File: src/rtl/sift_pkg.sv
// Shared types and default frame geometry for the UART pixel collector.
package sift_pkg;

  typedef enum logic {
    COLLECT = 1'b0,
    DONE    = 1'b1
  } coll_state_t;

  localparam int DEF_BIT_DEPTH      = 8;
  localparam int DEF_WIDTH          = 64;
  localparam int DEF_HEIGHT         = 64;
  localparam int DEF_TIMEOUT_CYCLES = 50000;

endpackage

File: src/rtl/idle_timer.sv
// Idle-gap counter: expire is asserted combinationally on the last idle cycle
// of a TIMEOUT_CYCLES-long gap with no clear while run is high.
module idle_timer
  import sift_pkg::*;
#(
  parameter int TIMEOUT_CYCLES = DEF_TIMEOUT_CYCLES
) (
  input  logic clk,
  input  logic rst_n,
  input  logic run,
  input  logic clear,
  output logic expire
);

  localparam int CW = $clog2(TIMEOUT_CYCLES + 1);

  logic [CW-1:0] count;

  assign expire = run && !clear && (count == CW'(TIMEOUT_CYCLES - 1));

  always_ff @(posedge clk or negedge rst_n) begin
    if (!rst_n) begin
      count <= '0;
    end else if (!run || clear || expire) begin
      count <= '0;
    end else begin
      count <= count + CW'(1);
    end
  end

endmodule

File: src/rtl/uart_pixel_collector.sv
// Collects UART bytes into a raster-ordered pixel stream with x/y/addr tags.
// Define COLLECT_TIMEOUT_EN to abort partial frames after an idle gap.
module uart_pixel_collector
  import sift_pkg::*;
#(
  parameter int BIT_DEPTH      = DEF_BIT_DEPTH,
  parameter int WIDTH          = DEF_WIDTH,
  parameter int HEIGHT         = DEF_HEIGHT,
  parameter int TIMEOUT_CYCLES = DEF_TIMEOUT_CYCLES
) (
  input  logic                              clk_in,
  input  logic                              rst_n_in,
  input  logic [BIT_DEPTH-1:0]              data_in,
  input  logic                              data_valid_in,
  input  logic                              rearm_in,
  output logic [BIT_DEPTH-1:0]              data_out,
  output logic [$clog2(WIDTH)-1:0]          data_x_out,
  output logic [$clog2(HEIGHT)-1:0]         data_y_out,
  output logic [$clog2(WIDTH*HEIGHT)-1:0]   data_addr_out,
  output logic                              data_valid_out,
  output logic                              busy_out,
  output logic                              done_out,
  output logic                              timeout_out
);

  localparam int XW = $clog2(WIDTH);
  localparam int YW = $clog2(HEIGHT);
  localparam int AW = $clog2(WIDTH * HEIGHT);

  if (WIDTH < 2 || HEIGHT < 2 || TIMEOUT_CYCLES < 1) begin : g_bad_params
    $error("uart_pixel_collector: WIDTH/HEIGHT must be >= 2, TIMEOUT_CYCLES >= 1");
  end

  coll_state_t   state;
  logic [XW-1:0] x;
  logic [YW-1:0] y;
  logic [AW-1:0] addr;
  logic          accept;
  logic          last_col;
  logic          last_pixel;
  logic          expire;

  // Rearm outranks an incoming byte; bytes are ignored once the frame is done.
  assign accept     = data_valid_in && !rearm_in && (state == COLLECT);
  assign last_col   = (x == XW'(WIDTH - 1));
  assign last_pixel = last_col && (y == YW'(HEIGHT - 1));
  // A true multiply keeps the address right for non-power-of-two widths.
  assign addr       = AW'(y) * AW'(WIDTH) + AW'(x);

`ifdef COLLECT_TIMEOUT_EN
  idle_timer #(
    .TIMEOUT_CYCLES(TIMEOUT_CYCLES)
  ) u_idle_timer (
    .clk   (clk_in),
    .rst_n (rst_n_in),
    .run   (busy_out),
    .clear (accept || rearm_in),
    .expire(expire)
  );

  always_ff @(posedge clk_in or negedge rst_n_in) begin
    if (!rst_n_in) begin
      timeout_out <= 1'b0;
    end else begin
      timeout_out <= expire;
    end
  end
`else
  assign expire      = 1'b0;
  assign timeout_out = 1'b0;
`endif

  // NOTE: state is updated only with non-blocking assignments so every
  // right-hand side sees the pre-edge value, regardless of statement order.
  always_ff @(posedge clk_in or negedge rst_n_in) begin
    if (!rst_n_in) begin
      state          <= COLLECT;
      x              <= '0;
      y              <= '0;
      data_out       <= '0;
      data_x_out     <= '0;
      data_y_out     <= '0;
      data_addr_out  <= '0;
      data_valid_out <= 1'b0;
      busy_out       <= 1'b0;
      done_out       <= 1'b0;
    end else begin
      data_valid_out <= 1'b0;
      if (rearm_in) begin
        state    <= COLLECT;
        x        <= '0;
        y        <= '0;
        busy_out <= 1'b0;
        done_out <= 1'b0;
      end else if (accept) begin
        data_out       <= data_in;
        data_x_out     <= x;
        data_y_out     <= y;
        data_addr_out  <= addr;
        data_valid_out <= 1'b1;
        if (last_pixel) begin
          state    <= DONE;
          done_out <= 1'b1;
          busy_out <= 1'b0;
        end else begin
          busy_out <= 1'b1;
          if (last_col) begin
            x <= '0;
            y <= y + YW'(1);
          end else begin
            x <= x + XW'(1);
          end
        end
      end else if (expire) begin
        x        <= '0;
        y        <= '0;
        busy_out <= 1'b0;
      end
    end
  end

endmodule
File: config.mk
export PLATFORM = asap7
export DESIGN_NAME = uart_pixel_collector
export DESIGN_NICKNAME = d
export VERILOG_FILES = /design/src/rtl/sift_pkg.sv /design/src/rtl/idle_timer.sv /design/src/rtl/uart_pixel_collector.sv
export SDC_FILE = /design/constraint.sdc
export NUM_CORES = 1
export LEC_CHECK = 0
export BUFFER_PORTS_ARGS = -buffer_cell BUFx2_ASAP7_75t_R
export CAP_MARGIN = 15
export CORE_UTILIZATION = 35
export CORNER = TC
export DETAILED_ROUTE_END_ITERATION = 12
export GPL_TIMING_DRIVEN = 0
export PLACE_DENSITY = 0.62
export SLEW_MARGIN = 20
export SYNTH_ARGS = -nofsm -noshare
export SYNTH_HDL_FRONTEND = slang
export SYNTH_SLANG_ARGS = --single-unit
File: constraint.sdc
# times in ps, capacitances in fF
create_clock -name clk_in -period 326 [get_ports clk_in]
set_input_delay 0 -clock clk_in [delete_from_list [all_inputs] [get_ports clk_in]]
set_output_delay 0 -clock clk_in [all_outputs]
set_load 2 [all_outputs]
==> flow_summary_export.csv, run 1 <==
group,metric,value,unit
worst_setup_path,cp.arrival,305,ps
floorplanning,initial_core_util,36.17,%
floorplanning,ioPinCount,48,
route,avgViaCountPerCell,5.496,
route,wl_per_cell,1.448,um
power,pwr-share-comb,26.6,%
worst_setup_path,path_class,"reg2reg",
worst_setup_path,worstRegToRegCells,4,
cts,numCtsBuffers,5,
placement,io_buffers,46,
floorplanning,die-width,10.62,um
run,max_cap_violations,0,
cells_and_area,area_growth,34.66,%
placement,dp_hpwl,368.2,um
cts,path_clk_slew,33,ps
global_routing,grt_pass1_vias,1889,
timing,fin_crit_sh,83.02,%
cells_and_area,final_common_cell,"BUFx2",
cells_and_area,fin_nets,306,
power,internal_power,191.5,uW
synthesis,syn_area_per_cell,0.1383,um^2
route,drt_first_pass_iters,3,
worst_setup_path,r2r_start,"x[0]",
power,worst_ir_drop_vdd,0.002095,V
cells_and_area,final_layout_size_suffix_gt1_share,40.68,%
cts,cts_tree,"built",
timing,maxSlewHeadroom,53.35,%
route,drtIter0Drc,45,
timing,worstMarginPinSlew,149.3,ps
power,power_frac_seq,38.3,%
route,drc,0,
min_path,hp-class,"in2async",
synthesis,ys_types,26,
run_status,violations,"hold timing",
cts,clockBufferDepth,2,
floorplanning,die_h,10.62,um
cells_and_area,diodes,0,
worst_setup_path,cp_max_fo,8,
cts,cts_sinks,35,
floorplanning,die_area,112.7,um^2
power,power,278.6,uW
worst_setup_path,r2r_slack,55,ps
power,power_switching,87.06,uW
power,powerDensity,7959,mW/mm^2
timing,drv_slew,0,
timing,period_needed,270.6,ps
cts,insertion_delay,53,ps
worst_setup_path,cp_data_required_time,361,ps
global_routing,overflow,0,
timing,rsz0062_at_grt,"no",
power,clkPwrFrac,35.1,%
cts,cts_max_level,2,
synthesis,netlist_area,26.00,um^2
route,dr_total_vias,1962,
global_routing,grt_max_degree,36,
floorplanning,core,71.86,um^2
cts,clock-root-buffer,"BUFx2",
worst_setup_path,worst_setup_path_end_kind,"register",
worst_setup_path,critPathLaunchType,"register",
synthesis,ys_seq_elements,35,
synthesis,synth_cells,188,
placement,place.gp.congestion,0.5229,
run_status,status,"finished with violations",
synthesis,ys_seq_area_share,51.04,%
timing,whs,-0.8032,ps
timing,fin_setup_tns,0,ps
timing,finClkSkew,4.482,ps
timing,finalHoldViolCount,2,
timing,setup_viol,0,
power,switching_share,31.25,%
global_routing,grt_usage,5.920,%
global_routing,grt_pass1_wl,844,um
cts,cts_resized,0,
worst_setup_path,worstReg2RegEnd,"y[5]",
floorplanning,num_rows,31,
timing,clock.fmax,3695,MHz
route,final_antenna_net_count,0,
synthesis,yosysWarnings,1,
power,leakage,22.67,nW
route,drt-total-wl,517,um
cells_and_area,final_cell_mix,"BUFx2 (91), INVx1 (35), DFFASRHQNx1 (35), TIEHIx1 (35)",
-- worst max path at each step --
stage | from | end | slack [ps] | cells past startpoint
after floorplan | x[0] | y[5] | 70 | 4
after global placement | x[0] | y[5] | 57 | 4
after detailed placement | x[0] | y[5] | 56 | 4
after CTS | x[0] | y[5] | 56 | 4
after global routing | x[0] | y[5] | 48 | 4
final | x[0] | y[5] | 55 | 4
-- synth_stat cells --
| library cell | count | area, um^2 |
|---|---|---|
| OA21x2 | 14 | 1.429 |
| AOI221x1 | 1 | 0.2041 |
| NOR3x1 | 1 | 0.1604 |
| DFFASRHQNx1 | 35 | 13.27 |
| OR5x1 | 1 | 0.1166 |
| INVx1 | 35 | 1.531 |
| OR2x2 | 2 | 0.1750 |
| AOI21x1 | 4 | 0.4666 |
| AO32x1 | 1 | 0.1166 |
| NOR2x1 | 8 | 0.6998 |
| OA211x2 | 1 | 0.1166 |
| OR4x1 | 5 | 0.5103 |
| AO22x1 | 1 | 0.1312 |
| BUFx2 | 21 | 1.531 |
| TIEHIx1 | 1 | 0.04374 |
| AND3x1 | 13 | 1.137 |
| AO31x2 | 3 | 0.6998 |
| AND2x2 | 2 | 0.1750 |
| AND5x1 | 1 | 0.1166 |
| AND3x2 | 2 | 0.2041 |
| OAI21x1 | 1 | 0.1166 |
| OR3x2 | 2 | 0.2041 |
| OR3x1 | 10 | 0.8748 |
| TIELOx1 | 1 | 0.04374 |
| AO21x1 | 14 | 1.225 |
| NAND2x1 | 8 | 0.6998 |
-- critical path: stages, from the launching register on --
cell	delay, ps
DFFASRHQNx1	84
OR3x2	55
OR3x2	51
OR4x1	46
AOI21x1	15
-- layer usage --
metal / wire, um / GRT usage (%)
M7: 0 / 0
M6: 0 / 0
M5: 29 / 3.247
M4: 41 / 1.959
M3: 245 / 11.41
M2: 200 / 12.50
-- cell type report --
type / instances / area (um^2)
tie cells: 36 / 1.575
fillers: 421 / 36.86
plain buffers: 21 / 1.531
multi-input cells: 95 / 9.579
flip-flops and latches: 35 / 13.27
well taps: 62 / 1.808
repair buffers: 65 / 4.739
inverters: 35 / 1.531
clock buffers: 8 / 0.9769
-- stage by stage --
| step | std cells | setup WS, ps | utilization [%] | cell area, um^2 |
|---|---|---|---|---|
| 4_1_cts | 357 | 55.96 | 48.71 | 35.01 |
| 2_1_floorplan | 222 | 70.48 | - | 27.48 |
| 6_report | 357 | 55.36 | 48.71 | 35.01 |
| 3_5_place_dp | 330 | 56.07 | 45.43 | 32.64 |
| 3_3_place_gp | 330 | 56.78 | 45.43 | 32.64 |
| 5_1_grt | 357 | 47.94 | 48.71 | 35.01 |
-- power by group through the flow --
stage	combinational (mW)	clock [mW]	sequential, mW
floorplan	0.0451	0	0.110
global placement	0.0703	0	0.110
detailed placement	0.0708	0	0.110
CTS	0.0748	0.0986	0.107
global route	0.0784	0.102	0.107
finish	0.0741	0.0977	0.107
-- kinds of logic after synthesis --
logic type,after synthesis,share of synthesized area [%]
other,2,0.3365
DFF,35,51.04
and+or+nand+nor,55,19.52
AOI/OAI and AO/OA,40,17.33
buffers and inverters,56,11.78
-- what timing repair did --
action                    CTS  global route
setup buffers               0             0
hold buffers               19             0
hold endpoints to repair   48             0
-- registers in the layout (all words and copies together), names as in the netlist --
register and cells:
busy_out 1, data_out 8, data_x_out 5, x 6, state 1, y 6, data_valid_out 1, data_addr_out 1
data_y_out 6
(Power assumes the default switching activity.)
==> run 2, diff against run 1 <==
- ABC_AREA: not set -> 1
- clock period: 326 -> 260 ps (I/O delays scaled with it)
==> run 2 against run 1 <==
  * The flow now finishes without violations
  * Clock skew is 0.75 ps higher
  * Worst hold slack improved by 0.94 ps
  * Sequential share of layout area decreased by 3.7 points
  * Clock-buffer cell count decreased by 3
  * Die area up 11%
  * Critical endpoint is now x[2]
  * Setup slack lost 44 ps
  * Flip-flop and latch count unchanged
  * Sequential power barely moved
  * Clock power decreased by 16%
  * First-iteration DRC count grew 16%
==> flow_summary_export.csv, run 2 <==
group,metric,value,unit
timing,finClkSkew,5.236,ps
route,drc,0,
run_status,status,"finished, final reports clean",
cells_and_area,fillers,449,
global_routing,grt-busiest-layer,"M2",
timing,drv_slew,0,
synthesis,ys_top_cells_by_area,"DFFASRHQNx1 (45%), AND3x1 (6.2%), NAND3x1 (6.0%)",
floorplanning,num_rows,33,
worst_setup_path,cp_common_cell,"NOR2x2",
power,pwr-share-comb,24.4,%
min_path,hp-class,"in2async",
route,dr_total_vias,1994,
synthesis,synth_top_area_share,44.92,%
cts,cts_sinks,35,
placement,dp_hpwl,401.2,um
floorplanning,initial_core_util,36.33,%
global_routing,use_m4,1.981,%
global_routing,grt_pass1_wl,907,um
worst_setup_path,cp.arrival,283,ps
power,power_frac_seq,43.2,%
global_routing,use_m3,11.07,%
power,switching_share,37.66,%
synthesis,synth.most_common_cell,"INVx1",
power,powerDensity,6555,mW/mm^2
global_routing,grt_pass1_vias,1997,
timing,clock.fmax,4022,MHz
route,wl_per_cell,1.412,um
placement,io_buffers,45,
power,internal_power,158.6,uW
synthesis,synth_largest_area_cell,"DFFASRHQNx1",
route,avgViaCountPerCell,5.166,
cells_and_area,final_layout_size_suffix_gt1_share,40.00,%
power,leakage,27.94,nW
cells_and_area,final_cell_mix,"BUFx2 (92), INVx1 (39), DFFASRHQNx1 (35), TIEHIx1 (35), AND3x1 (21)",
floorplanning,core,81.31,um^2
cells_and_area,final_common_cell,"BUFx2",
route,drt-total-wl,545,um
worst_setup_path,worst_setup_path_end_kind,"register",
route,drt_first_pass_iters,4,
cts,cts_resized,0,
global_routing,grt_usage,5.654,%
timing,maxSlewHeadroom,51.67,%
power,clkPwrFrac,32.4,%
worst_setup_path,r2r_slack,11,ps
synthesis,synth_ff_type,"DFFASRHQNx1",
global_routing,grt_max_degree,36,
timing,finalHoldViolCount,0,
timing,worstMarginPinSlew,154.7,ps
synthesis,yosysWarnings,1,
floorplanning,die_h,11.19,um
cts,clockBufferDepth,2,
placement,pre_cts_slack,-0.2346,ps
synthesis,netlist_area,29.54,um^2
floorplanning,die-width,11.19,um
cts,clock-root-buffer,"BUFx2",
worst_setup_path,worstReg2RegEnd,"x[2]",
synthesis,ys_types,23,
global_routing,m2_usage,12.38,%
cells_and_area,fin_nets,331,
floorplanning,die_area,125.1,um^2
route,drtIter0Drc,52,
synthesis,synthTopCellsByCount,"INVx1 (39), DFFASRHQNx1 (35), AND3x1 (21), AO21x1 (20), BUFx2 (18)",
cells_and_area,multiInputGateArea,12.55,um^2
synthesis,ys_seq_area_share,44.92,%
cells_and_area,diodes,0,
timing,rsz0062_at_grt,"no",
synthesis,ys_async_sr_fraction,100.0,%
worst_setup_path,critPathLaunchType,"register",
cts,path_clk_slew,35,ps
cells_and_area,regMostFlops,"data_out",
cells_and_area,largest_register_ffs,8,
timing,fin_crit_sh,95.63,%
worst_setup_path,crit_chain,"NOR2x2 -> NAND2x2 -> NOR2x2 -> AOI21x1 -> NAND3x1 -> NAND2x1",
worst_setup_path,r2r_start,"y[0]",
cells_and_area,fin_area,38.81,um^2
run,max_cap_violations,0,
placement,place.gp.congestion,0.5150,
cts,cts_max_level,2,
power,worst_ir_drop_vdd,0.001970,V
synthesis,syn_area_per_cell,0.1427,um^2
cts,insertion_delay,53,ps
placement,placed_cell_area,36.23,um^2
route,final_antenna_net_count,0,
power,power,254.4,uW
worst_setup_path,path_class,"reg2reg",
worst_setup_path,cp_data_required_time,295,ps
synthesis,ys_seq_elements,35,
worst_setup_path,cp_slowest_cell,"DFFASRHQNx1",
floorplanning,ioPinCount,48,
worst_setup_path,path_buf_inv,0,
worst_setup_path,cp_max_fo,6,
synthesis,synth_cells,207,
power,power_switching,95.80,uW
cts,numCtsBuffers,5,
cells_and_area,area_growth,31.39,%
timing,period_needed,248.6,ps
cells_and_area,ff_latch_area,13.27,um^2
worst_setup_path,critPathTopFamily,"simple AND/OR/NAND/NOR gates",
cts,cts_tree,"built",
worst_setup_path,max_stage_delay,79,ps
worst_setup_path,worstRegToRegCells,6,
timing,fin_ws,11.37,ps
global_routing,overflow,0,
timing,setup_viol,0,
[run 2: changes by cell type after synthesis, moves of 4 or more]
cell     change
OAI21x1      +6
XOR2x2       +5
NOR2x2       +7
INVx1        +4
OR4x1        -5
AO21x1       +6
OR3x1       -10
NAND2x2      +5
OA21x2      -11
NAND3x1     +11
AND3x1       +8
[run 2: worst max path at each step]
stage,cells after the start,from,to,slack (ps)
after floorplan,6,x[0],x[5],18
after global placement,6,x[0],x[5],-0.4
after detailed placement,6,x[0],x[5],-0.2
after CTS,6,y[0],x[5],5
after global routing,6,y[0],x[2],2
final,6,y[0],x[2],11
[run 2: timing repair]
item,CTS,global route
setup buffers,1,1
setup endpoints to repair,1,1
pin swaps,0,1
hold buffers,24,0
endpoints found under the hold margin,53,0
[run 2: cell families (layout without fill, tap and decap cells)]
| kind of cell | count (synthesis) | count (layout) | share of synthesized area [%] |
|---|---|---|---|
| AND/OR/NAND/NOR | 68 | 68 | 27.74 |
| XOR/XNOR | 5 | 5 | 2.715 |
| flip-flops | 35 | 35 | 44.92 |
| AO/OA/AOI/OAI | 35 | 35 | 12.04 |
| buffers and inverters | 62 | 141 | 12.29 |
| other | 2 | 36 | 0.2962 |
[run 2: final cells by class]
cell class / count / area share, %
plain buffers: 21 / 4.508
repair buffers: 71 / 13.56
inverters: 41 / 4.846
clock inverters: 3 / 0.6011
well taps: 66 / 4.959
multi-input cells: 108 / 32.34
tie cells: 36 / 4.057
clock buffers: 5 / 0.9391
flip-flops and latches: 35 / 34.18
[run 2: power by group through the flow]
stage	logic, mW	clock network [mW]	registers, mW
after detailed placement	0.0553	0	0.114
after CTS	0.0621	0.0845	0.110
final	0.0620	0.0824	0.110
after global routing	0.0659	0.0893	0.110
after floorplan	0.0377	0	0.114
after global placement	0.0550	0	0.114
[run 2: per-stage QoR]
| stage | util (%) | hold slack (ps) | instances | TNS (ps) |
|---|---|---|---|---|
| 2_1_floorplan | - | -21.16 | 241 | 0 |
| 6_report | 47.73 | 0.1400 | 386 | 0 |
| 5_1_grt | 47.73 | 2.023 | 386 | 0 |
| 4_1_cts | 47.55 | 2.166 | 385 | 0 |
| 3_3_place_gp | 44.56 | 16.57 | 352 | -0.4307 |
| 3_5_place_dp | 44.56 | 16.73 | 352 | -0.2346 |
[run 2: routing by layer]
layer / up-vias / wire length (um)
M1: 813 / -
M2: 1075 / 221
M3: 76 / 257
M4: 30 / 39
M5: 0 / 27
M6: 0 / 0
M7: - / 0
[run 2: worst register-to-register path, delay by kind of cell (launching register included)]
kind | cells | stage delay, ps
compound gates | 1 | 35
flops | 1 | 79
simple gates | 5 | 117
==> run 3, diff against run 2 <==
--- a/config.mk
+++ b/config.mk
@@ -18,2 +18,3 @@
 export SYNTH_HDL_FRONTEND = slang
 export SYNTH_SLANG_ARGS = --single-unit
+export TNS_END_PERCENT = 100
==> constraint.sdc (replaced) <==
# times in ps, capacitances in fF
create_clock -name clk_in -period 260 [get_ports clk_in]
set_input_delay 13 -clock clk_in [delete_from_list [all_inputs] [get_ports clk_in]]
set_output_delay 13 -clock clk_in [all_outputs]
set_load 2 [all_outputs]
==> run 3 against run 2 <==
  * Fmax rose by 0.41%
  * Non-clock buffer count fell by 5
  * Setup slack improved by 1.0 ps
  * Clock skew fell by 0.54 ps
  * Clock-buffer cell count did not move
  * Largest cell class unchanged
==> flow_summary_export.csv, run 3 (synthesized netlist as in run 2, its figures left out) <==
group,metric,value,unit
timing,maxSlewHeadroom,50.98,%
power,leakage,27.60,nW
global_routing,grt_pass1_vias,1911,
cts,numCtsBuffers,5,
timing,finClkSkew,4.695,ps
global_routing,grt_pass1_wl,888,um
cts,insertion_delay,53,ps
route,dr_total_vias,1982,
timing,finalHoldViolCount,0,
timing,fin_crit_sh,95.24,%
timing,drv_slew,0,
timing,setup_viol,0,
global_routing,grt_max_degree,36,
worst_setup_path,critPathLaunchType,"register",
run_status,status,"finished, final reports clean",
placement,dp_cells,352,
worst_setup_path,cp_common_cell,"NOR2x2",
cts,clockBufferDepth,2,
power,powerDensity,6600,mW/mm^2
placement,io_buffers,45,
cts,cts_sinks,35,
power,switching_share,37.79,%
worst_setup_path,cp.arrival,282,ps
power,power,253.9,uW
route,wl_per_cell,1.423,um
cells_and_area,diodes,0,
timing,worstMarginPinSlew,156.9,ps
global_routing,grt_usage,5.562,%
floorplanning,core,81.31,um^2
power,power_frac_seq,43.3,%
placement,placed_cell_area,36.23,um^2
cells_and_area,regMostFlops,"data_out",
timing,whs,3.892,ps
power,clkPwrFrac,32.6,%
cts,cts_tree,"built",
placement,pre_cts_slack,-0.2346,ps
placement,dp_hpwl,401.2,um
route,drt_first_pass_iters,3,
route,wl_m2,220,um
floorplanning,die-width,11.19,um
run,max_cap_violations,0,
power,worst_ir_drop_vdd,0.001973,V
power,power_switching,95.96,uW
power,pwr-share-comb,24.1,%
timing,rsz0062_at_grt,"no",
cells_and_area,fin_nets,326,
worst_setup_path,cp_data_required_time,295,ps
power,internal_power,158.0,uW
cells_and_area,ff_latch_area,13.27,um^2
timing,period_needed,247.6,ps
placement,place.gp.congestion,0.5150,
cells_and_area,stdcell_count,381,
cells_and_area,fin_area,38.48,um^2
route,drtIter0Drc,49,
route,avgViaCountPerCell,5.202,
route,drt-total-wl,542,um
min_path,hp-class,"in2reg",
timing,fin_setup_tns,0,ps
floorplanning,ioPinCount,48,
cells_and_area,final_layout_size_suffix_gt1_share,39.05,%
worst_setup_path,path_class,"reg2reg",
worst_setup_path,max_stage_delay,79,ps
cells_and_area,multiInputGateArea,12.55,um^2
cells_and_area,fin_util,47.32,%
cells_and_area,final_common_cell,"BUFx2",
cells_and_area,area_growth,30.26,%
floorplanning,die_h,11.19,um
cts,cts_max_level,2,
route,wl_m3,251,um
worst_setup_path,cp_max_fo,6,
cts,path_clk_slew,35,ps
floorplanning,initial_core_util,36.33,%
route,drc,0,
timing,clock.fmax,4039,MHz
floorplanning,die_area,125.1,um^2
worst_setup_path,worst_setup_path_end_kind,"register",
route,dr_wl_m4,41,um
cells_and_area,fillers,443,
route,final_antenna_net_count,0,
global_routing,overflow,0,
cells_and_area,final_cell_mix,"BUFx2 (85), INVx1 (39), DFFASRHQNx1 (35), TIEHIx1 (35), AND3x1 (21)",
timing,fin_ws,12.38,ps
worst_setup_path,crit_chain,"NOR2x2 -> NAND2x2 -> NOR2x2 -> AOI21x1 -> NAND3x1 -> NAND2x1",
worst_setup_path,cp_slowest_cell,"DFFASRHQNx1",
cells_and_area,largest_register_ffs,8,
floorplanning,num_rows,33,
cts,clock-root-buffer,"BUFx2",
-- run 3: what timing repair did --
item	4_1_cts	5_1_grt
setup buffers	1	3
endpoints found under the setup margin	1	1
resized for setup	0	0
endpoints found under the hold margin	51	6
hold buffers	12	5
pin swaps	0	1
-- run 3: power by group through the flow --
stage	combinational (mW)	sequential [mW]	clock, mW
6_report	0.0613	0.110	0.0828
5_1_grt	0.0650	0.110	0.0892
4_1_cts	0.0595	0.110	0.0845
3_5_place_dp	0.0553	0.114	0
3_3_place_gp	0.0550	0.114	0
2_1_floorplan	0.0377	0.114	0
-- run 3: worst max-delay path: cells and delay by family (launching register included) --
kind               cells  cell delay (ps)
and+or+nand+nor        5              114
AOI/OAI and AO/OA      1               34
DFF                    1               79
-- run 3: final timing paths --
path | slack [ps] | endpoint | from | depth (start not counted)
worst min-delay path | 4 | data_out[6] | data_in[6] | 4
worst max register to register | 12 | x[2] | y[0] | 6
min in group asynchronous | 13 | x[3] | rst_n_in | 3
worst min register to register | 67 | data_out[6] | data_out[6] | 2
worst max-delay path | 12 | x[2] | y[0] | 6
max in group asynchronous | 210 | data_out[4] | rst_n_in | 3
-- run 3: routing by layer --
layer  track usage (%)  share of wire, %  up-vias
M1                   -                 -      803
M2               12.46                41     1065
M3               10.57                46       84
M4               2.013               7.6       30
M5               2.293               5.2        0
M6                   0                 0        0
M7                   0                 0        -
-- run 3: cell type report --
type,count,share of cell area (%)
buffer,21,4.547
sequential,35,34.48
multi-input combinational,108,32.63
tie,36,4.092
timing repair buffer,66,12.81
tap,66,5.002
clock buffer,5,0.9473
inverter,41,4.888
clock inverter,3,0.6063
